==> src/rtl/mips_mc_controller.sv <==
// Multicycle MIPS control FSM; `define MIPS_MC_ADDI_EN adds the ADDIEX/ADDIWB path for op 001000.
// Latency: Moore controls registered with state; fetch IRWrite/PCWrite, illegal_op, mem_timeout decode same-cycle.
// Backpressure: FETCH/MEMRD/MEMWR hold until mem_ready; after TIMEOUT_CYCLES idle cycles the access aborts to FETCH.
module mips_mc_controller #(
  parameter int TIMEOUT_CYCLES = 255
) (
  input  logic       clk,
  input  logic       resetb,
  input  logic [5:0] op,
  input  logic       mem_ready,
  output logic       PCWrite,
  output logic       PCWriteCond,
  output logic       IorD,
  output logic       MemRead,
  output logic       MemWrite,
  output logic       IRWrite,
  output logic       MemtoReg,
  output logic       RegWrite,
  output logic       RegDst,
  output logic       ALUSrcA,
  output logic [1:0] PCSource,
  output logic [1:0] ALUOp,
  output logic [1:0] ALUSrcB,
  output logic [3:0] state_dbg,
  output logic       illegal_op,
  output logic       mem_timeout
);

  localparam logic [5:0] OP_RTYPE = 6'b000000;
  localparam logic [5:0] OP_LW    = 6'b100011;
  localparam logic [5:0] OP_SW    = 6'b101011;
  localparam logic [5:0] OP_BEQ   = 6'b000100;
  localparam logic [5:0] OP_J     = 6'b000010;
`ifdef MIPS_MC_ADDI_EN
  localparam logic [5:0] OP_ADDI  = 6'b001000;
`endif
  localparam logic [7:0] TIMEOUT_LIM = 8'(TIMEOUT_CYCLES);

  typedef enum logic [3:0] {
    FETCH  = 4'd0,
    DECODE = 4'd1,
    MEMADR = 4'd2,
    MEMRD  = 4'd3,
    MEMWB  = 4'd4,
    MEMWR  = 4'd5,
    EXEC   = 4'd6,
    ALUWB  = 4'd7,
    BRANCH = 4'd8,
    JUMP   = 4'd9,
    ADDIEX = 4'd10,
    ADDIWB = 4'd11
  } state_t;

  typedef struct packed {
    logic       pc_write;
    logic       pc_write_cond;
    logic       iord;
    logic       mem_read;
    logic       mem_write;
    logic       mem_to_reg;
    logic       reg_write;
    logic       reg_dst;
    logic       alu_src_a;
    logic [1:0] pc_source;
    logic [1:0] alu_op;
    logic [1:0] alu_src_b;
  } ctl_t;

  // Per-state Moore control word; anything not named for a state stays 0.
  function automatic ctl_t moore_ctl(input state_t s);
    ctl_t c;
    c = '0;
    case (s)
      FETCH:  begin c.mem_read = 1'b1; c.alu_src_b = 2'b01; end
      DECODE: c.alu_src_b = 2'b11;
      MEMADR: begin c.alu_src_a = 1'b1; c.alu_src_b = 2'b10; end
      MEMRD:  begin c.mem_read = 1'b1; c.iord = 1'b1; end
      MEMWB:  begin c.mem_to_reg = 1'b1; c.reg_write = 1'b1; end
      MEMWR:  begin c.mem_write = 1'b1; c.iord = 1'b1; end
      EXEC:   begin c.alu_src_a = 1'b1; c.alu_op = 2'b10; end
      ALUWB:  begin c.reg_dst = 1'b1; c.reg_write = 1'b1; end
      BRANCH: begin
        c.alu_src_a     = 1'b1;
        c.alu_op        = 2'b01;
        c.pc_write_cond = 1'b1;
        c.pc_source     = 2'b01;
      end
      JUMP:   begin c.pc_write = 1'b1; c.pc_source = 2'b10; end
      ADDIEX: begin c.alu_src_a = 1'b1; c.alu_src_b = 2'b10; end
      ADDIWB: c.reg_write = 1'b1;
      default: c = '0;
    endcase
    return c;
  endfunction

  state_t     state;
  state_t     state_nxt;
  logic [7:0] wait_cnt;
  ctl_t       ctl_q;
  ctl_t       ctl;
  logic       in_wait;
  logic       timeout_hit;
  logic       illegal_c;
  logic       fetch_done;

  always_comb begin
    in_wait     = (state == FETCH) || (state == MEMRD) || (state == MEMWR);
    timeout_hit = in_wait && !mem_ready && (wait_cnt == TIMEOUT_LIM);
  end

  // A FETCH timeout simply stays in FETCH; the counter clear restarts the fetch.
  always_comb begin
    state_nxt = state;
    illegal_c = 1'b0;
    case (state)
      FETCH:  if (mem_ready) state_nxt = DECODE;
      DECODE: begin
        case (op)
          OP_LW, OP_SW: state_nxt = MEMADR;
          OP_RTYPE:     state_nxt = EXEC;
          OP_BEQ:       state_nxt = BRANCH;
          OP_J:         state_nxt = JUMP;
`ifdef MIPS_MC_ADDI_EN
          OP_ADDI:      state_nxt = ADDIEX;
`endif
          default: begin
            illegal_c = 1'b1;
            state_nxt = FETCH;
          end
        endcase
      end
      MEMADR: state_nxt = (op == OP_LW) ? MEMRD : MEMWR;
      MEMRD: begin
        if (mem_ready)        state_nxt = MEMWB;
        else if (timeout_hit) state_nxt = FETCH;
      end
      MEMWB:  state_nxt = FETCH;
      MEMWR:  if (mem_ready || timeout_hit) state_nxt = FETCH;
      EXEC:   state_nxt = ALUWB;
      ALUWB:  state_nxt = FETCH;
      BRANCH: state_nxt = FETCH;
      JUMP:   state_nxt = FETCH;
`ifdef MIPS_MC_ADDI_EN
      ADDIEX: state_nxt = ADDIWB;
      ADDIWB: state_nxt = FETCH;
`endif
      default: state_nxt = FETCH;
    endcase
  end

  always_ff @(posedge clk) begin
    if (resetb) begin
      state    <= FETCH;
      wait_cnt <= '0;
      ctl_q    <= moore_ctl(FETCH);
    end else begin
      state <= state_nxt;
      ctl_q <= moore_ctl(state_nxt);
      // Counts only while parked in a wait state; any transition leaves it at 0.
      if (in_wait && !mem_ready && !timeout_hit)
        wait_cnt <= wait_cnt + 8'd1;
      else
        wait_cnt <= '0;
    end
  end

  // Reset presents FETCH controls immediately, even before the first reset edge.
  always_comb begin
    ctl         = resetb ? moore_ctl(FETCH) : ctl_q;
    fetch_done  = !resetb && (state == FETCH) && mem_ready;
    PCWrite     = ctl.pc_write | fetch_done;
    PCWriteCond = ctl.pc_write_cond;
    IorD        = ctl.iord;
    MemRead     = ctl.mem_read;
    MemWrite    = ctl.mem_write;
    IRWrite     = fetch_done;
    MemtoReg    = ctl.mem_to_reg;
    RegWrite    = ctl.reg_write;
    RegDst      = ctl.reg_dst;
    ALUSrcA     = ctl.alu_src_a;
    PCSource    = ctl.pc_source;
    ALUOp       = ctl.alu_op;
    ALUSrcB     = ctl.alu_src_b;
    illegal_op  = illegal_c && !resetb;
    mem_timeout = timeout_hit && !resetb;
    state_dbg   = state;
  end

endmodule

==> config.mk <==
export PLATFORM = ihp-sg13g2
export DESIGN_NAME = mips_mc_controller
export DESIGN_NICKNAME = d
export VERILOG_FILES = /design/src/rtl/mips_mc_controller.sv
export SDC_FILE = /design/constraint.sdc
export NUM_CORES = 1
export LEC_CHECK = 0
export BUFFER_PORTS_ARGS = -buffer_cell sg13g2_buf_2
export CAP_MARGIN = 20
export CORE_MARGIN = 24
export CORE_UTILIZATION = 54
export CTS_CLUSTER_SIZE = 6
export DETAILED_ROUTE_END_ITERATION = 7
export HOLD_SLACK_MARGIN = 0.12
export PLACE_DENSITY_LB_ADDON = 0.15
export SLEW_MARGIN = 30
export SYNTH_ARGS = -nofsm -noshare
export SYNTH_HDL_FRONTEND = slang
export SYNTH_SLANG_ARGS = --single-unit
==> constraint.sdc <==
create_clock -name clk -period 1.4 [get_ports clk]
set_clock_uncertainty 0.2 [all_clocks]
set_input_delay 0.14 -clock clk [delete_from_list [all_inputs] [get_ports clk]]
set_output_delay 0.14 -clock clk [all_outputs]
set_load 0.02 [all_outputs]
==> ihp-sg13g2_excerpts/config.mk <==
# Excerpt of ihp-sg13g2/config.mk
# The design's config.mk overrides what is set with ?=.
export DONT_USE_CELLS += \
sg13g2_lgcp_1 \
sg13g2_sighold \
sg13g2_slgcp_1 \
sg13g2_dfrbp_2
export IO_PLACER_V ?= Metal2
export IO_PLACER_H ?= Metal3
export CORE_MARGIN ?= 17.5
export PLACE_DENSITY ?= 0.65
export MIN_ROUTING_LAYER    ?= Metal2
export MAX_ROUTING_LAYER    ?= Metal5
==> ihp-sg13g2_excerpts/tech.lef <==
# Excerpt of ihp-sg13g2/lef/sg13g2_tech.lef
LAYER Metal1
  TYPE ROUTING ;
  DIRECTION HORIZONTAL ;
  PITCH 0.42 ;
  WIDTH 0.16 ;
END Metal1
LAYER Metal2
  TYPE ROUTING ;
  DIRECTION VERTICAL ;
  PITCH 0.48 ;
  WIDTH 0.20 ;
END Metal2
LAYER Metal3
  TYPE ROUTING ;
  DIRECTION HORIZONTAL ;
  PITCH 0.42 ;
  WIDTH 0.20 ;
END Metal3
LAYER Metal4
  TYPE ROUTING ;
  DIRECTION VERTICAL ;
  PITCH 0.48 ;
  WIDTH 0.20 ;
END Metal4
LAYER Metal5
  TYPE ROUTING ;
  DIRECTION HORIZONTAL ;
  PITCH 0.42 ;
  WIDTH 0.20 ;
END Metal5
# Excerpt of ihp-sg13g2/lef/sg13g2_stdcell.lef
SITE CoreSite
  CLASS CORE ;
  SIZE 0.48 BY 3.78 ;
END CoreSite
==> ihp-sg13g2_excerpts/setRC.tcl <==
# Excerpt of ihp-sg13g2/setRC.tcl
# kohm/um and pF/um, for estimates until the routed wires are extracted.
set_layer_rc -layer Metal2 -resistance 2.53519E-03 -capacitance 1.69121E-04
set_layer_rc -layer Metal3 -resistance 1.54329E-03 -capacitance 1.82832E-04
set_layer_rc -layer Metal4 -resistance 6.31424E-04 -capacitance 1.66454E-04
set_layer_rc -layer Metal5 -resistance 6.84051E-04 -capacitance 8.57431E-05
set_wire_rc -signal -resistance 2.07259E-03 -capacitance 1.73072E-04
set_wire_rc -clock -resistance 2.48603E-03 -capacitance 1.44812E-04
==> ihp-sg13g2_excerpts/cells.lib <==
/* An excerpt, not the whole library; the values are those that the flow read. Cells: for some kinds
   of gate, the type with the most instances after synthesis of the first run. Some cells of the
   worst setup path after layout of the first run are included. Some of that path's arcs have their
   delay table, with only the index points near the path's slews and loads. Of an arc's conditions,
   only those that set its delay on the path are kept. Other cells, attributes and tables are
   omitted. */
/* ihp-sg13g2/lib/sg13g2_stdcell_typ_1p20V_25C.lib */
library (sg13g2_stdcell_typ_1p20V_25C) {
  delay_model : table_lookup;
  capacitive_load_unit (1,pf);
  leakage_power_unit : "1pW";
  time_unit : "1ns";
  voltage_unit : "1V";
  input_threshold_pct_fall : 50;
  input_threshold_pct_rise : 50;
  nom_temperature : 25;
  nom_voltage : 1.2;
  output_threshold_pct_fall : 50;
  output_threshold_pct_rise : 50;
  slew_lower_threshold_pct_fall : 20;
  slew_lower_threshold_pct_rise : 20;
  slew_upper_threshold_pct_fall : 80;
  slew_upper_threshold_pct_rise : 80;
  operating_conditions (sg13g2_stdcell_typ_1p20V_25C) {
    process : 1;
    temperature : 25;
    voltage : 1.2;
  }
  lu_table_template (TIMING_DELAY_7x7ds1) {
    variable_1 : input_net_transition;
    variable_2 : total_output_net_capacitance;
  }
  cell (sg13g2_a221oi_1) {
    area : 14.5152;
    pin (Y) {
      direction : "output";
      function : "!((A1*A2)+(B1*B2)+C1)";
      max_capacitance : 0.3;
      timing () {
        related_pin : "A1";
        timing_sense : negative_unate;
        timing_type : combinational;
        when : "(A2 * !B1 * !B2 * !C1)";
        cell_fall (TIMING_DELAY_7x7ds1) {
          index_1 ("0.0966, 0.174");
          index_2 ("0.001, 0.0234");
          values ( \
            "0.0874307, 0.193523", \
            "0.111719, 0.232021" \
          );
        }
      }
    }
    pin (A1) {
      direction : "input";
      capacitance : 0.00296655;
    }
    pin (A2) {
      direction : "input";
      capacitance : 0.00300247;
    }
    pin (B1) {
      direction : "input";
      capacitance : 0.00292453;
    }
    pin (B2) {
      direction : "input";
      capacitance : 0.00302059;
    }
    pin (C1) {
      direction : "input";
      capacitance : 0.0028559;
    }
  }
  cell (sg13g2_buf_1) {
    area : 7.2576;
    pin (X) {
      direction : "output";
      function : "A";
      max_capacitance : 0.3;
      timing () {
        related_pin : "A";
        timing_sense : positive_unate;
        timing_type : combinational;
        cell_fall (TIMING_DELAY_7x7ds1) {
          index_1 ("0.0186, 0.0966, 0.174");
          index_2 ("0.001, 0.0234, 0.039");
          values ( \
            "0.0526983, 0.107891, 0.142774", \
            "0.0854813, 0.142136, 0.177085", \
            "0.105421, 0.163464, 0.198522" \
          );
        }
      }
    }
    pin (A) {
      direction : "input";
      capacitance : 0.00226339;
    }
  }
  cell (sg13g2_dfrbpq_1) {
    area : 48.9888;
    cell_leakage_power : 510.516;
    pin (Q) {
      direction : "output";
      function : "IQ";
      max_capacitance : 0.3;
    }
    pin (CLK) {
      direction : "input";
      capacitance : 0.00276968;
    }
    pin (D) {
      direction : "input";
      capacitance : 0.00141962;
    }
    pin (RESET_B) {
      direction : "input";
      capacitance : 0.00508666;
    }
    ff (IQ,IQN) {
      clear : "RESET_B'";
      clocked_on : "CLK";
      next_state : "D";
    }
  }
  cell (sg13g2_dfrbpq_2) {
    area : 50.8032;
    pin (Q) {
      direction : "output";
      function : "IQ";
      max_capacitance : 0.6;
      timing () {
        related_pin : "CLK";
        timing_sense : non_unate;
        timing_type : rising_edge;
        cell_fall (TIMING_DELAY_7x7ds1) {
          index_1 ("0.0186, 0.0966");
          index_2 ("0.001, 0.0468");
          values ( \
            "0.166796, 0.229169", \
            "0.204373, 0.266674" \
          );
        }
      }
    }
    pin (CLK) {
      direction : "input";
      capacitance : 0.00277906;
    }
    pin (D) {
      direction : "input";
      capacitance : 0.00142328;
    }
    pin (RESET_B) {
      direction : "input";
      capacitance : 0.00513072;
    }
    ff (IQ,IQN) {
      clear : "RESET_B'";
      clocked_on : "CLK";
      next_state : "D";
    }
  }
  cell (sg13g2_nand2_1) {
    area : 7.2576;
    cell_leakage_power : 81.2456;
    pin (Y) {
      direction : "output";
      function : "!(A*B)";
      max_capacitance : 0.3;
    }
    pin (A) {
      direction : "input";
      capacitance : 0.00288593;
    }
    pin (B) {
      direction : "input";
      capacitance : 0.00297812;
    }
  }
  cell (sg13g2_nand2b_1) {
    area : 9.072;
    pin (Y) {
      direction : "output";
      function : "!(!A_N*B)";
      max_capacitance : 0.3;
      timing () {
        related_pin : "A_N";
        timing_sense : positive_unate;
        timing_type : combinational;
        cell_fall (TIMING_DELAY_7x7ds1) {
          index_1 ("0.174, 0.3294, 0.6408");
          index_2 ("0.001, 0.0234");
          values ( \
            "0.11484, 0.211766", \
            "0.142651, 0.240671", \
            "0.179495, 0.280579" \
          );
        }
      }
    }
    pin (A_N) {
      direction : "input";
      capacitance : 0.00224218;
    }
    pin (B) {
      direction : "input";
      capacitance : 0.00302537;
    }
  }
  cell (sg13g2_nand2b_2) {
    area : 14.5152;
    pin (Y) {
      direction : "output";
      function : "!(!A_N*B)";
      max_capacitance : 0.6;
      timing () {
        related_pin : "A_N";
        timing_sense : positive_unate;
        timing_type : combinational;
        cell_fall (TIMING_DELAY_7x7ds1) {
          index_1 ("0.0186, 0.0966");
          index_2 ("0.001, 0.0468");
          values ( \
            "0.0842136, 0.188233", \
            "0.122387, 0.226631" \
          );
        }
      }
    }
    pin (A_N) {
      direction : "input";
      capacitance : 0.00219968;
    }
    pin (B) {
      direction : "input";
      capacitance : 0.00561566;
    }
  }
  cell (sg13g2_nor2_1) {
    area : 7.2576;
    cell_leakage_power : 82.9235;
    pin (Y) {
      direction : "output";
      function : "!(A+B)";
      max_capacitance : 0.3;
    }
    pin (A) {
      direction : "input";
      capacitance : 0.00304068;
    }
    pin (B) {
      direction : "input";
      capacitance : 0.00291906;
    }
  }
  cell (sg13g2_nor4_2) {
    area : 21.7728;
    pin (Y) {
      direction : "output";
      function : "!(A+B+C+D)";
      max_capacitance : 0.6;
      timing () {
        related_pin : "A";
        timing_sense : negative_unate;
        timing_type : combinational;
        cell_rise (TIMING_DELAY_7x7ds1) {
          index_1 ("0.0186, 0.0966");
          index_2 ("0.001, 0.0468, 0.078");
          values ( \
            "0.111204, 0.386114, 0.570494", \
            "0.13666, 0.41212, 0.597162" \
          );
        }
      }
    }
    pin (A) {
      direction : "input";
      capacitance : 0.00575888;
    }
    pin (B) {
      direction : "input";
      capacitance : 0.00571716;
    }
    pin (C) {
      direction : "input";
      capacitance : 0.00567206;
    }
    pin (D) {
      direction : "input";
      capacitance : 0.00553397;
    }
  }
  cell (sg13g2_o21ai_1) {
    area : 9.072;
    pin (Y) {
      direction : "output";
      function : "!((A1+A2)*B1)";
      max_capacitance : 0.3;
      timing () {
        related_pin : "A1";
        timing_sense : negative_unate;
        timing_type : combinational;
        cell_rise (TIMING_DELAY_7x7ds1) {
          index_1 ("0.0186, 0.0966");
          index_2 ("0.001, 0.0234");
          values ( \
            "0.0668415, 0.223627", \
            "0.0953483, 0.256032" \
          );
        }
      }
    }
    pin (A1) {
      direction : "input";
      capacitance : 0.00337155;
    }
    pin (A2) {
      direction : "input";
      capacitance : 0.0033406;
    }
    pin (B1) {
      direction : "input";
      capacitance : 0.00320963;
    }
  }
  cell (sg13g2_xor2_1) {
    area : 14.5152;
    cell_leakage_power : 184.817;
    pin (X) {
      direction : "output";
      function : "(A^B)";
      max_capacitance : 0.3;
    }
    pin (A) {
      direction : "input";
      capacitance : 0.00574527;
    }
    pin (B) {
      direction : "input";
      capacitance : 0.00513561;
    }
  }
}
== Yosys cells after proc, flatten, opt, wreduce, memory -nomap -nowiden ==
Cells that the tools add are included.
Operators by class
  $mul: 0
  $lt $le $gt $ge: 0
  reductions and logical operators: 24
  shift operators: 0
  equality and inequality tests: 21
  $add $sub $neg: 1
  divide/modulo/power cells: 0
  mux-type cells: 22
  bitwise logic cells: 2
Operator list (number)
  equality test 4 x 3 -> 1 bit, second input constant: 6
  case mux 4 bit (6 select lines): 1
  equality test 4 x 2 -> 1 bit, second input constant: 4
  equality test 4 bit, second input constant: 4
  two-way mux 4 bit: 4
  case mux 4 bit (4 select lines): 1
  two-way mux 15 bit: 1
  equality test 6 bit, second input constant: 2
  two-way mux 1 bit: 11
  OR reduction 2 bit: 5
  adder 8 x 1 -> 8 bit, second input constant: 1
  equality test 4 x 1 -> 1 bit, second input constant: 2
  equality test 8 bit, second input constant: 1
  logical NOT 4 bit: 2
  case mux 2 bit (2 select lines): 2
  logical AND 1 bit: 7
  equality test 6 x 2 -> 1 bit, second input constant: 1
  equality test 6 x 3 -> 1 bit, second input constant: 1
  logical NOT 6 bit: 1
  case mux 2 bit (3 select lines): 1
  OR reduction 5 bit: 1
  OR reduction 4 bit: 1
  logical NOT 1 bit: 3
  logical OR 1 bit: 3
  4 further kinds: 4
Storage, ports and cells
  bits in registers: 27
  bits in writable memories: 0
  bits in latches: 0
  memories kept: 0
  logic and storage cells: 84
  memory bits (read-only): 0
  bits of input ports: 9
  output and inout bits: 22

== Longest topological paths before layout ==
Gate-level depths: netlist of the first run.
  depth after elaboration: 11
  depth in mapped cells: 6
  gate-level depth less buffers: 5

== Worst setup path after synthesis of the first run ==
Ideal clock, no wire load.
  path kind: flip-flop to flip-flop
  from: register state[2], in the netlist state_dbg[2]
  to: register wait_cnt[3]
  path buffers: 1
  arrival time: 1.000 ns
  clock period less this slack: 1.321 ns
  setup slack: 0.079 ns
  data required time: 1.079 ns
  stages on the path, launching flop included: 7
  library setup time: 0.121 ns
  cell sequence: dfrbpq_1 buf_8 nand2b_2 mux2_1 or4_1 nand2b_2 nor2_1
Between the ends
  cells in the longest elaborated chain, start to end: 9
  elaborated cells on any way between the ends: 11
  classes of those cells: eq/ne (2); bitwise (1); reduce/logical (8)
Ends and longest elaborated chain
  start, declared: RTL line 96  | state_t state;
  start signal, assigned: RTL line 157  | state <= state_nxt;
  equality test 4 x 2 -> 1 bit or logical NOT 4 bit (tied branches): RTL line 107  | in_wait = (state == FETCH) || (state == MEMRD) || (state == MEMWR);
  logical OR 1 bit: RTL line 107
  logical OR 1 bit *: RTL line 107
  logical AND 1 bit *: RTL line 108, 160
  logical AND 1 bit: RTL line 108  | timeout_hit = in_wait && !mem_ready && (wait_cnt == TIMEOUT_LIM);
  logical NOT 1 bit: RTL line 160  | if (in_wait && !mem_ready && !timeout_hit)
  logical AND 1 bit *: RTL line 160
  inverter 1 bit (no source line) *
  OR reduction 2 bit (no source line) *
  end signal, assigned: RTL line 161  | wait_cnt <= wait_cnt + 8'd1;
  end, declared: RTL line 98  | logic [7:0] wait_cnt;
Mark *: on every way between the ends. The rest lies on a longest branch, timed or not.
A chain may end at the register's enable or synchronous reset.

== Final worst setup path of the first run ==
  from: register state[2], in the netlist state_dbg[2]
  to: register ctl_q[12] in the netlist's numbering
Between the ends
  cells in the longest elaborated chain, start to end: 11
  elaborated cells on any way between the ends: 20
  classes of those cells: eq/ne (7); mux (6); reduce/logical (7)
Ends and longest elaborated chain
  equality test 4 x 2 -> 1 bit or logical NOT 4 bit (tied branches): RTL line 107, 115
  logical OR 1 bit (2 in series): RTL line 107
  logical AND 1 bit (2 in series): RTL line 108
  two-way mux 4 bit or logical OR 1 bit (tied branches): RTL line 135, 138
  two-way mux 4 bit (on tied branches): RTL line 134, 138
  case mux 4 bit (6 select lines) *: RTL line 115  | case (state)
  equality test 4 x 3 -> 1 bit or equality test 4 x 2 -> 1 bit (tied branches): RTL line 73  | case (s)
  OR reduction 2 bit (no source line) *
  two-way mux 1 bit *: RTL line 73
  end signal, assigned: RTL line 155  | ctl_q <= moore_ctl(FETCH);
  end signal, assigned: RTL line 158  | ctl_q <= moore_ctl(state_nxt);
  end, declared: RTL line 99  | ctl_t ctl_q;
Marks and branches as above.

== Use of the excerpt's cells after synthesis of the first run ==
Instances and area
  dfrbpq_1: number 27, total area 1322.7 um^2
  nor2_1: number 22, total area 159.7 um^2
  nand2_1: number 10, total area 72.6 um^2
  xor2_1: number 7, total area 101.6 um^2
  nand2b_1: number 6, total area 54.4 um^2
  a221oi_1: number 3, total area 43.5 um^2
  buf_1: number 3, total area 21.8 um^2
  nor4_2: number 2, total area 43.5 um^2
  nand2b_2: number 2, total area 29.0 um^2
  o21ai_1: number 2, total area 18.1 um^2
  types not in the excerpt (22): number 64, total area 674.9 um^2
  all cells: number 148, total area 2541.9 um^2

== Slew, load and delay along the final worst setup path of the first run ==
Extracted parasitics: loads include the wires, and delays are computed at the effective capacitance, not at the whole load.
Start of the path
  path kind: flip-flop to flip-flop
  clock arrival at the launching flip-flop: 0.1982 ns
Arcs
  dfrbpq_2: pins CLK -> Q, transitions rise -> fall, input wire delay 0.0000 ns, input transition 0.0703 ns, load 0.0144 pF, cell delay 0.2098 ns
  nand2b_2: pins A_N -> Y, transitions fall -> fall, input wire delay 0.0003 ns, input transition 0.0351 ns, load 0.0171 pF, cell delay 0.1287 ns
  buf_1: pins A -> X, transitions fall -> fall, input wire delay 0.0003 ns, input transition 0.0698 ns, load 0.0131 pF, cell delay 0.1044 ns
  nor4_2: pins A -> Y, transitions fall -> rise, input wire delay 0.0002 ns, input transition 0.0499 ns, load 0.0083 pF, cell delay 0.1654 ns
  a221oi_1: pins A1 -> Y, transitions rise -> fall, input wire delay 0.0000 ns, input transition 0.1346 ns, load 0.0232 pF, cell delay 0.2114 ns
  nand2b_1: pins A_N -> Y, transitions fall -> fall, input wire delay 0.0004 ns, input transition 0.1804 ns, load 0.0102 pF, cell delay 0.1555 ns
  o21ai_1: pins A1 -> Y, transitions fall -> rise, input wire delay 0.0002 ns, input transition 0.0830 ns, load 0.0024 pF, cell delay 0.1004 ns
At the end point
  arrival time: 1.2752 ns
  data required time: 1.2742 ns
  setup slack: -0.0010 ns

==> flow_summary.yaml, run 1 <==
status:
  status: "complete, but fails checks"
  violations: "hold timing, setup timing"
power_and_ir_drop:
  vdd_drop_max_uv: 4860
  leakagePower_nw: 77.5
  cellPowerDensity_nw_per_um2: 399
  power.total_w: 0.00139
yosys:
  syn_area_sq_um: 2540
  synth_seq_cells: 27
  netlist_instances: 148
  synth.distinct_cells: 32
  syn_avg_cell_area_sq_um: 17.2
  yosys_warnings: 1
  synth-seq-area-share_pct: 52.0
floorplan:
  start_util_pct: 58.0
  die_y_um: 117
  core_sq_um: 4380
  num_rows: 17
  die-area_sq_um: 13600
  ios: 31
  fp.dieW_um: 117
  nWellTaps: 0
detailed_routing:
  drt-metal2-wl_um: 3020
  via_per_inst: 5.32
  drc: 0
  vias: 1297
  wl_metal4_um: 400
  ant_nets: 0
  drt-pass1-iter-count: 6
  wl_metal3_um: 1860
  drt-total-wl_um: 5300
  wire_per_inst_um: 21.7
  top_layer_used: "Metal5"
  drt_iter0_markers: 126
setup_path:
  startpoint_type: "register"
  end_kind: "register"
  slowest_stage: "dfrbpq_2"
  critPathRequiredTime_ns: 1.27
  r2r_start: "state_dbg[2]"
  endpoint: "ctl_q[12]"
  path_cells: "nand2b_2 > buf_1 > nor4_2 > a221oi_1 > nand2b_1 > o21ai_1"
  regToRegEndpoint: "ctl_q[12]"
  worstPathArrival_ns: 1.28
  crit_path_start: "state_dbg[2]"
  crit_fanout: 4
  reg2reg_depth: 6
  criticalPathCategory: "reg2reg"
  reg2reg_slack_ns: -0.001
  max_stage_delay_ns: 0.21
clock_network:
  hold_buffers: 12
  ctsLongestPathBuffers: 2
  cts_tree: "built"
  clkLatencyLatePin_ns: 0.21
  cts_sinks: 27
  cts_root_buf: "buf_2"
  ctsHtreeMaxLevel: 2
  clkTransAtPathRegs_ns: 0.07
  cts_buffers: 5
final_layout:
  nFillCells: 185
  drive_gt1_share_pct: 25.8
  area_growth_pct: 37.2
  antenna_cells: 0
  nets: 254
  fin_util_pct: 79.6
  fin_cells: 244
global_routing:
  gr-total-overflow: 0
  grt_use_total_pct: 5.23
  grt_max_degree: 9
  grt_pass1_wl_um: 7960
  antenna_found_initial: 0
  grt_pass1_vias: 1246
timing:
  min_period_over_period_pct: 100
  holdWs_ns: -0.0870
  final_hold_viol_count: 1
  rsz0062_at_grt: "yes"
  setup_viol: 1
  tightestPinTransition_ns: 0.344
  timing.fmax_mhz: 714
  post-route-min-period_ns: 1.40
  drv_fanout: 0
  worst_slew_margin_rel_pct: 86.3
  drv_slew: 0
  layout_setup_ws_ns: -0.00105
place:
  dp.cells: 210
  hpwl_um: 3620
  place_congestion: 0.503
  portBuffers: 30
  post-place-ws_ns: -0.00927
worst_hold_path:
  hold_path_class: "in2reg"
run:
  cap_violations: 0
worst min path at each step:
stage / from / endpoint / slack (ns) / cells past startpoint
global placement: op[1] / ctl_q[3] / 0.12 / 2
finish: op[1] / ctl_q[3] / -0.09 / 2
floorplan: op[1] / ctl_q[3] / -0.004 / 1
detailed placement: op[1] / ctl_q[3] / 0.12 / 2
CTS: op[1] / ctl_q[3] / -0.1 / 2
global route: op[1] / ctl_q[3] / -0.11 / 2
power by group:
group          internal [W]  switching, W
combinational     0.0000557     0.0000658
clock             0.0000742      0.000151
sequential          0.00104    0.00000404
sequential cells by signal, summed over array words and instances (netlist names):
name       count
ctl_q         15
state_dbg      4
wait_cnt       8
metal layers:
layer	track usage (%)	up-vias
Metal5	0	-
Metal4	0	3
Metal1	-	682
Metal2	15.3	540
Metal3	6.66	72
placed cells by master (no fill, tap or decap), types with 5 or more instances in the layout:
cell and n:
or2_1 7, dlygate4sd3_1 10, dfrbpq_1 21, tiehi 27, inv_1 6, nor2b_1 12
nor2_1 19, xor2_1 7, nand2b_1 5, nand2_1 10, dfrbpq_2 6, buf_1 22
buf_2 38
through the flow:
stage               setup TNS, ns  area (sq um)
floorplan                       0          2730
global placement                0          3010
detailed placement       -0.00927          3010
CTS                             0          3330
global route                -1.09          3490
finish                   -0.00105          3490
critical path: cells and delay by family (launching register included):
kind                   cells  cell delay [ns]
AO/OA/AOI/OAI              2             0.31
buffers and inverters      1             0.10
AND/OR/NAND/NOR            3             0.46
flip-flops                 1             0.21
synth_stat cells:
master | count | area (sq um)
nor4_2 | 2 | 43.5
nor3_1 | 1 | 9.07
and2_1 | 4 | 36.3
a22oi_1 | 1 | 10.8
buf_8 | 2 | 47.2
or4_1 | 3 | 43.5
a21o_1 | 1 | 12.7
a21oi_1 | 7 | 63.5
and4_1 | 2 | 29.0
nand2_1 | 10 | 72.6
or3_1 | 1 | 12.7
nand4_1 | 1 | 10.9
inv_1 | 5 | 27.2
nand3_1 | 4 | 36.3
a221oi_1 | 3 | 43.5
nand2b_1 | 6 | 54.4
nor2b_1 | 12 | 109
buf_1 | 3 | 21.8
tiehi | 1 | 7.26
xor2_1 | 7 | 102
nor4_1 | 4 | 43.5
buf_2 | 1 | 9.07
dfrbpq_1 | 27 | 1320
nor2_1 | 22 | 160
nand2b_2 | 2 | 29.0
a21oi_2 | 1 | 14.5
or2_1 | 7 | 63.5
xnor2_1 | 3 | 43.5
and4_2 | 1 | 16.3
or2_2 | 1 | 10.9
mux2_1 | 1 | 18.1
o21ai_1 | 2 | 18.1
cell families after synthesis:
logic type             share of synthesized area, %
flip-flops                                     52.0
AO/OA/AOI/OAI                                  6.42
multiplexers                                  0.714
buffers and inverters                          4.14
AND/OR/NAND/NOR                                30.7
XOR/XNOR                                       5.71
other                                         0.286
cell type report:
cell class | count | area, sq um | share of cell area (%)
tie cells | 27 | 196 | 5.62
multi-input cells | 109 | 1160 | 33.2
inverters | 5 | 27.2 | 0.780
repair buffers | 70 | 722 | 20.7
clock inverters | 1 | 5.44 | 0.156
flip-flops and latches | 27 | 1330 | 38.2
clock buffers | 5 | 45.4 | 1.30
what timing repair did:
item	4_1_cts	5_1_grt
endpoints found under the hold margin	16	4
gates resized for setup	4	21
endpoints found under the setup margin	4	25
pin swaps	1	9
setup buffers	8	10
Note: power is estimated with default switching activity, not from simulation.
==> run 2, diff against run 1 <==
CORE_UTILIZATION = 50   (was 54)
CTS_BUF_LIST = sg13g2_buf_2   (was unset)
clock period = 1.3 ns   (was 1.4 ns; I/O delays follow)
==> flow_summary.yaml, run 2 (synthesis gave the netlist of run 1 again) <==
floorplan:
  die_y_um: 119
  start_util_pct: 52.6
  core_sq_um: 4830
  die-area_sq_um: 14200
  nWellTaps: 0
  num_rows: 18
  fp.dieW_um: 119
  ios: 31
final_layout:
  mostFrequentLayoutCells: "buf_1, buf_2, tiehi"
  area_growth_pct: 44.1
  multiInputGateArea_sq_um: 1190
  regArea_sq_um: 1330
  fin_util_pct: 75.8
  nFillCells: 218
  regMostFlops: "ctl_q"
  drive_gt1_share_pct: 27.9
  largest_reg_flops: 15
  final_common_cell: "buf_1"
  nets: 273
  fin_cells: 265
  antenna_cells: 0
clock_network:
  ctsHtreeMaxLevel: 2
  clkLatencyLatePin_ns: 0.21
  cts_tree: "built"
  cts_root_buf: "buf_2"
  ctsLongestPathBuffers: 2
  clkTransAtPathRegs_ns: 0.08
  cts_buffers: 5
  cts_sinks: 27
power_and_ir_drop:
  p_sw_share_pct: 16.6
  leakagePower_nw: 96.4
  pwr-share-comb_pct: 9.3
  p_seq_share_pct: 72.3
  internal_power_w: 0.00129
  vdd_drop_max_uv: 3560
  cellPowerDensity_nw_per_um2: 423
  clockPowerShare_pct: 18.4
  netSwitchingPower_w: 0.000258
setup_path:
  crit_fanout: 6
  worstPathArrival_ns: 1.09
  startpoint_type: "input pin"
  end_kind: "output pin"
  criticalPathCategory: "in2out"
  critPathRequiredTime_ns: 0.97
timing:
  rsz0062_at_grt: "yes"
  drv_slew: 0
  layout_setup_ws_ns: -0.122
  finalSetupTns_ns: -0.980
  final_hold_viol_count: 0
  timing.fmax_mhz: 703
  drv_fanout: 0
  post-route-min-period_ns: 1.42
  tightestPinTransition_ns: 0.293
  setup_viol: 20
  holdWs_ns: 0.151
  min_period_over_period_pct: 109
  worst_slew_margin_rel_pct: 88.3
detailed_routing:
  drt_iter0_markers: 157
  drt-pass1-iter-count: 4
  via_per_inst: 5.31
  drt-total-wl_um: 5800
  drc: 0
  wl_metal4_um: 276
  drt-metal2-wl_um: 3180
  wl_metal3_um: 2340
  ant_nets: 0
  top_layer_used: "Metal4"
  wire_per_inst_um: 21.9
  vias: 1407
global_routing:
  gr-total-overflow: 0
  grt_use_total_pct: 5.36
  grt_pass1_wl_um: 8400
  grt_max_degree: 9
  grt_pass1_vias: 1374
  antenna_found_initial: 0
place:
  portBuffers: 30
  dp.cells: 224
  hpwl_um: 3860
  post-place-ws_ns: -0.00480
  place_congestion: 0.507
status:
  status: "complete, but fails checks"
  violations: "setup timing"
run:
  cap_violations: 0
worst_hold_path:
  hold_path_class: "in2reg"
-- run 2: changes by cell type in the layout (fill, tap and decap cells not counted), sizes merged --
cell,change
buf,+26
dlygate4sd3,-3
dlygate4sd2,-2
-- run 2: worst max-delay path, stage by stage --
cell           delay (ns)
buf_2                0.07
dlygate4sd3_1        0.47
nor3_2               0.18
nand2_2              0.08
nor2_2               0.05
buf_2                0.10
-- run 2: per-layer routing --
layer,GRT usage [%],vias to the layer above
Metal1,-,722
Metal5,0,-
Metal4,0.100,0
Metal3,8.31,55
Metal2,13.7,630
-- run 2: power by group through the flow --
stage,combinational [W],clock (W),sequential [W]
after floorplan,0.0000589,0,0.00115
after global placement,0.0000932,0,0.00115
after detailed placement,0.0000963,0,0.00115
after CTS,0.000126,0.000298,0.00112
after global routing,0.000156,0.000328,0.00112
final,0.000143,0.000285,0.00112
-- run 2: area by class of cell --
| cell class | count | share of cell area, % |
|---|---|---|
| Clock buffer | 7 | 1.73 |
| Clock inverter | 1 | 0.149 |
| Inverter | 5 | 0.792 |
| Multi-Input combinational cell | 109 | 32.4 |
| Sequential cell | 27 | 36.4 |
| Tie cell | 27 | 5.35 |
| Timing Repair Buffer | 89 | 23.2 |
-- run 2: repair_timing --
| action | CTS | global route |
|---|---|---|
| gates resized for setup | 20 | 12 |
| hold buffers | 7 | 0 |
| endpoints found under the setup margin | 11 | 23 |
| endpoints found under the hold margin | 19 | 0 |
| setup buffers | 20 | 8 |
| pin swaps | 10 | 14 |
-- run 2: final timing paths --
kind	start	to	slack (ns)	cells after the start
setup / recovery	resetb	illegal_op	-0.12	6
hold / removal	resetb	wait_cnt[7]	0.15	5
setup reg to reg	state_dbg[3]	ctl_q[4]	-0.08	7
hold reg to reg	wait_cnt[3]	wait_cnt[3]	0.18	2
-- run 2: metrics by stage --
| stage | instance area, sq um | power [W] |
|---|---|---|
| after detailed placement | 3120 | 0.00124 |
| after global routing | 3660 | 0.00160 |
| after CTS | 3560 | 0.00154 |
| after floorplan | 2750 | 0.00121 |
| after global placement | 3120 | 0.00124 |
| final | 3660 | 0.00155 |
==> run 3, diff against run 2 <==
clock period = 1.1 ns   (was 1.3 ns; I/O delays follow)
==> flow_summary.yaml, run 3 (synthesis gave the netlist of run 1 again) <==
status:
  status: "complete, but fails checks"
  violations: "hold timing, setup timing"
timing:
  tightestPinTransition_ns: 0.211
  drv_slew: 0
  drv_fanout: 0
  min_period_over_period_pct: 127
  holdWs_ns: -0.109
  worst_slew_margin_rel_pct: 91.6
  layout_setup_ws_ns: -0.297
  post-route-min-period_ns: 1.40
  finalSetupTns_ns: -6.14
  setup_viol: 26
  timing.fmax_mhz: 716
  rsz0062_at_grt: "yes"
  final_hold_viol_count: 5
power_and_ir_drop:
  clockPowerShare_pct: 17.9
  leakagePower_nw: 87.6
  cellPowerDensity_nw_per_um2: 472
  netSwitchingPower_w: 0.000297
  internal_power_w: 0.00153
  p_sw_share_pct: 16.3
  pwr-share-comb_pct: 9.5
  power.total_w: 0.00183
  vdd_drop_max_uv: 2810
  p_seq_share_pct: 72.7
clock_network:
  cts_tree: "built"
  clkLatencyLatePin_ns: 0.20
  hold_buffers: 2
  clkTransAtPathRegs_ns: 0.08
  cts_sinks: 27
  cts_root_buf: "buf_2"
  ctsHtreeMaxLevel: 2
  ctsLongestPathBuffers: 2
  cts_buffers: 5
detailed_routing:
  drt-total-wl_um: 6060
  wire_per_inst_um: 21.4
  drt_iter0_markers: 142
  via_per_inst: 5.22
  vias: 1476
  drt-pass1-iter-count: 4
  drc: 0
  ant_nets: 0
global_routing:
  antenna_found_initial: 0
  grt_use_total_pct: 5.30
  grt_pass1_vias: 1385
  gr-total-overflow: 0
  grt_max_degree: 9
  grt_pass1_wl_um: 8370
setup_path:
  criticalPathCategory: "reg2out"
  crit_family: "simple AND/OR/NAND/NOR gates"
  end_kind: "output pin"
  reg2reg_depth: 10
  critPathRequiredTime_ns: 0.79
  cp_num_cells: 6
  path_cells: "buf_1 > xor2_1 > mux2_1 > or4_1 > nor2_2 > buf_8"
  worstPathArrival_ns: 1.09
  max_stage_delay_ns: 0.22
  crit_fanout: 4
  path_buf_inv: 2
  slowest_stage: "dfrbpq_2"
  startpoint_type: "register"
floorplan:
  num_rows: 18
  core_sq_um: 4830
  fp.dieW_um: 119
  start_util_pct: 52.6
  die-area_sq_um: 14200
  nWellTaps: 0
  ios: 31
  die_y_um: 119
worst_hold_path:
  hold_path_class: "in2reg"
  worstHoldPathCells: 2
final_layout:
  area_growth_pct: 52.2
  nFillCells: 199
  largest_reg_flops: 15
  mostFrequentLayoutCells: "buf_1, buf_2, tiehi"
  antenna_cells: 0
  regMostFlops: "ctl_q"
  drive_gt1_share_pct: 32.5
  final_common_cell: "buf_1"
  nets: 291
place:
  place_congestion: 0.508
  hpwl_um: 4180
  portBuffers: 30
run:
  cap_violations: 0
run 3: cell count changes in the layout (fill, tap and decap cells not counted), moves of 2 or more:
cell / change
buf_8: +4
nor2_1: -3
a21oi_1: -2
nor4_2: +2
buf_1: +11
buf_2: +8
a21oi_2: +2
nor2_2: +3
nor4_1: -2
dlygate4sd3_1: -5
run 3: timing repair:
item                                    4_1_cts  5_1_grt
setup buffers                                10       14
pin swaps                                    14       10
gates resized for setup                      28       19
hold endpoints to repair                     17       11
endpoints found under the setup margin       28       35
run 3: path summary, 6_finish.rpt:
kind	start	to	slack (ns)
max	state_dbg[2]	mem_timeout	-0.30
min	resetb	ctl_q[9]	-0.11
max reg2reg	state_dbg[2]	ctl_q[0]	-0.29
min reg2reg	wait_cnt[0]	wait_cnt[0]	0.20
run 3: cell type report:
cell class / count / area [sq um] / share of cell area (%)
Multi-Input combinational cell: 109 / 1230 / 31.8
Tie cell: 27 / 196 / 5.07
Sequential cell: 27 / 1330 / 34.5
Timing Repair Buffer: 107 / 1010 / 26.2
Clock inverter: 1 / 5.44 / 0.141
Inverter: 5 / 27.2 / 0.704
Clock buffer: 7 / 63.5 / 1.64
run 3: worst register-to-register path, stage by stage, from the launching register on:
cell	delay [ns]
dfrbpq_2	0.23
buf_2	0.09
nand2b_1	0.09
buf_1	0.08
buf_2	0.08
a21oi_1	0.07
a221oi_1	0.11
buf_2	0.14
buf_1	0.09
a21oi_2	0.07
nand2_1	0.04
run 3: power by group through the flow:
stage / combinational [W] / clock [W] / sequential, W
after floorplan: 0.0000705 / 0 / 0.00136
after detailed placement: 0.000128 / 0 / 0.00136
after global routing: 0.000189 / 0.000375 / 0.00132
after global placement: 0.000122 / 0 / 0.00136
after CTS: 0.000151 / 0.000339 / 0.00133
final: 0.000173 / 0.000326 / 0.00133
run 3: through the flow:
step / utilization (%) / worst slack, ns / hold WS, ns / cells / cell area [sq um]
global placement: 69.0 / -0.152 / 0.113 / 251 / 3340
detailed placement: 69.0 / -0.209 / 0.122 / 251 / 3340
global route: 80.0 / -0.387 / -0.130 / 283 / 3870
finish: 80.0 / -0.297 / -0.109 / 283 / 3870
floorplan: - / -0.181 / -0.0341 / 174 / 2770
CTS: 75.6 / -0.305 / -0.113 / 271 / 3650
run 3: metal layers:
metal	share of wire [%]	global-route usage [%]	wire length, um	vias to the layer above
Metal4	7.7	0.233	467	0
Metal3	39	8.24	2390	75
Metal5	0	0	0	-
Metal2	53	13.3	3200	643
Metal1	-	-	-	758
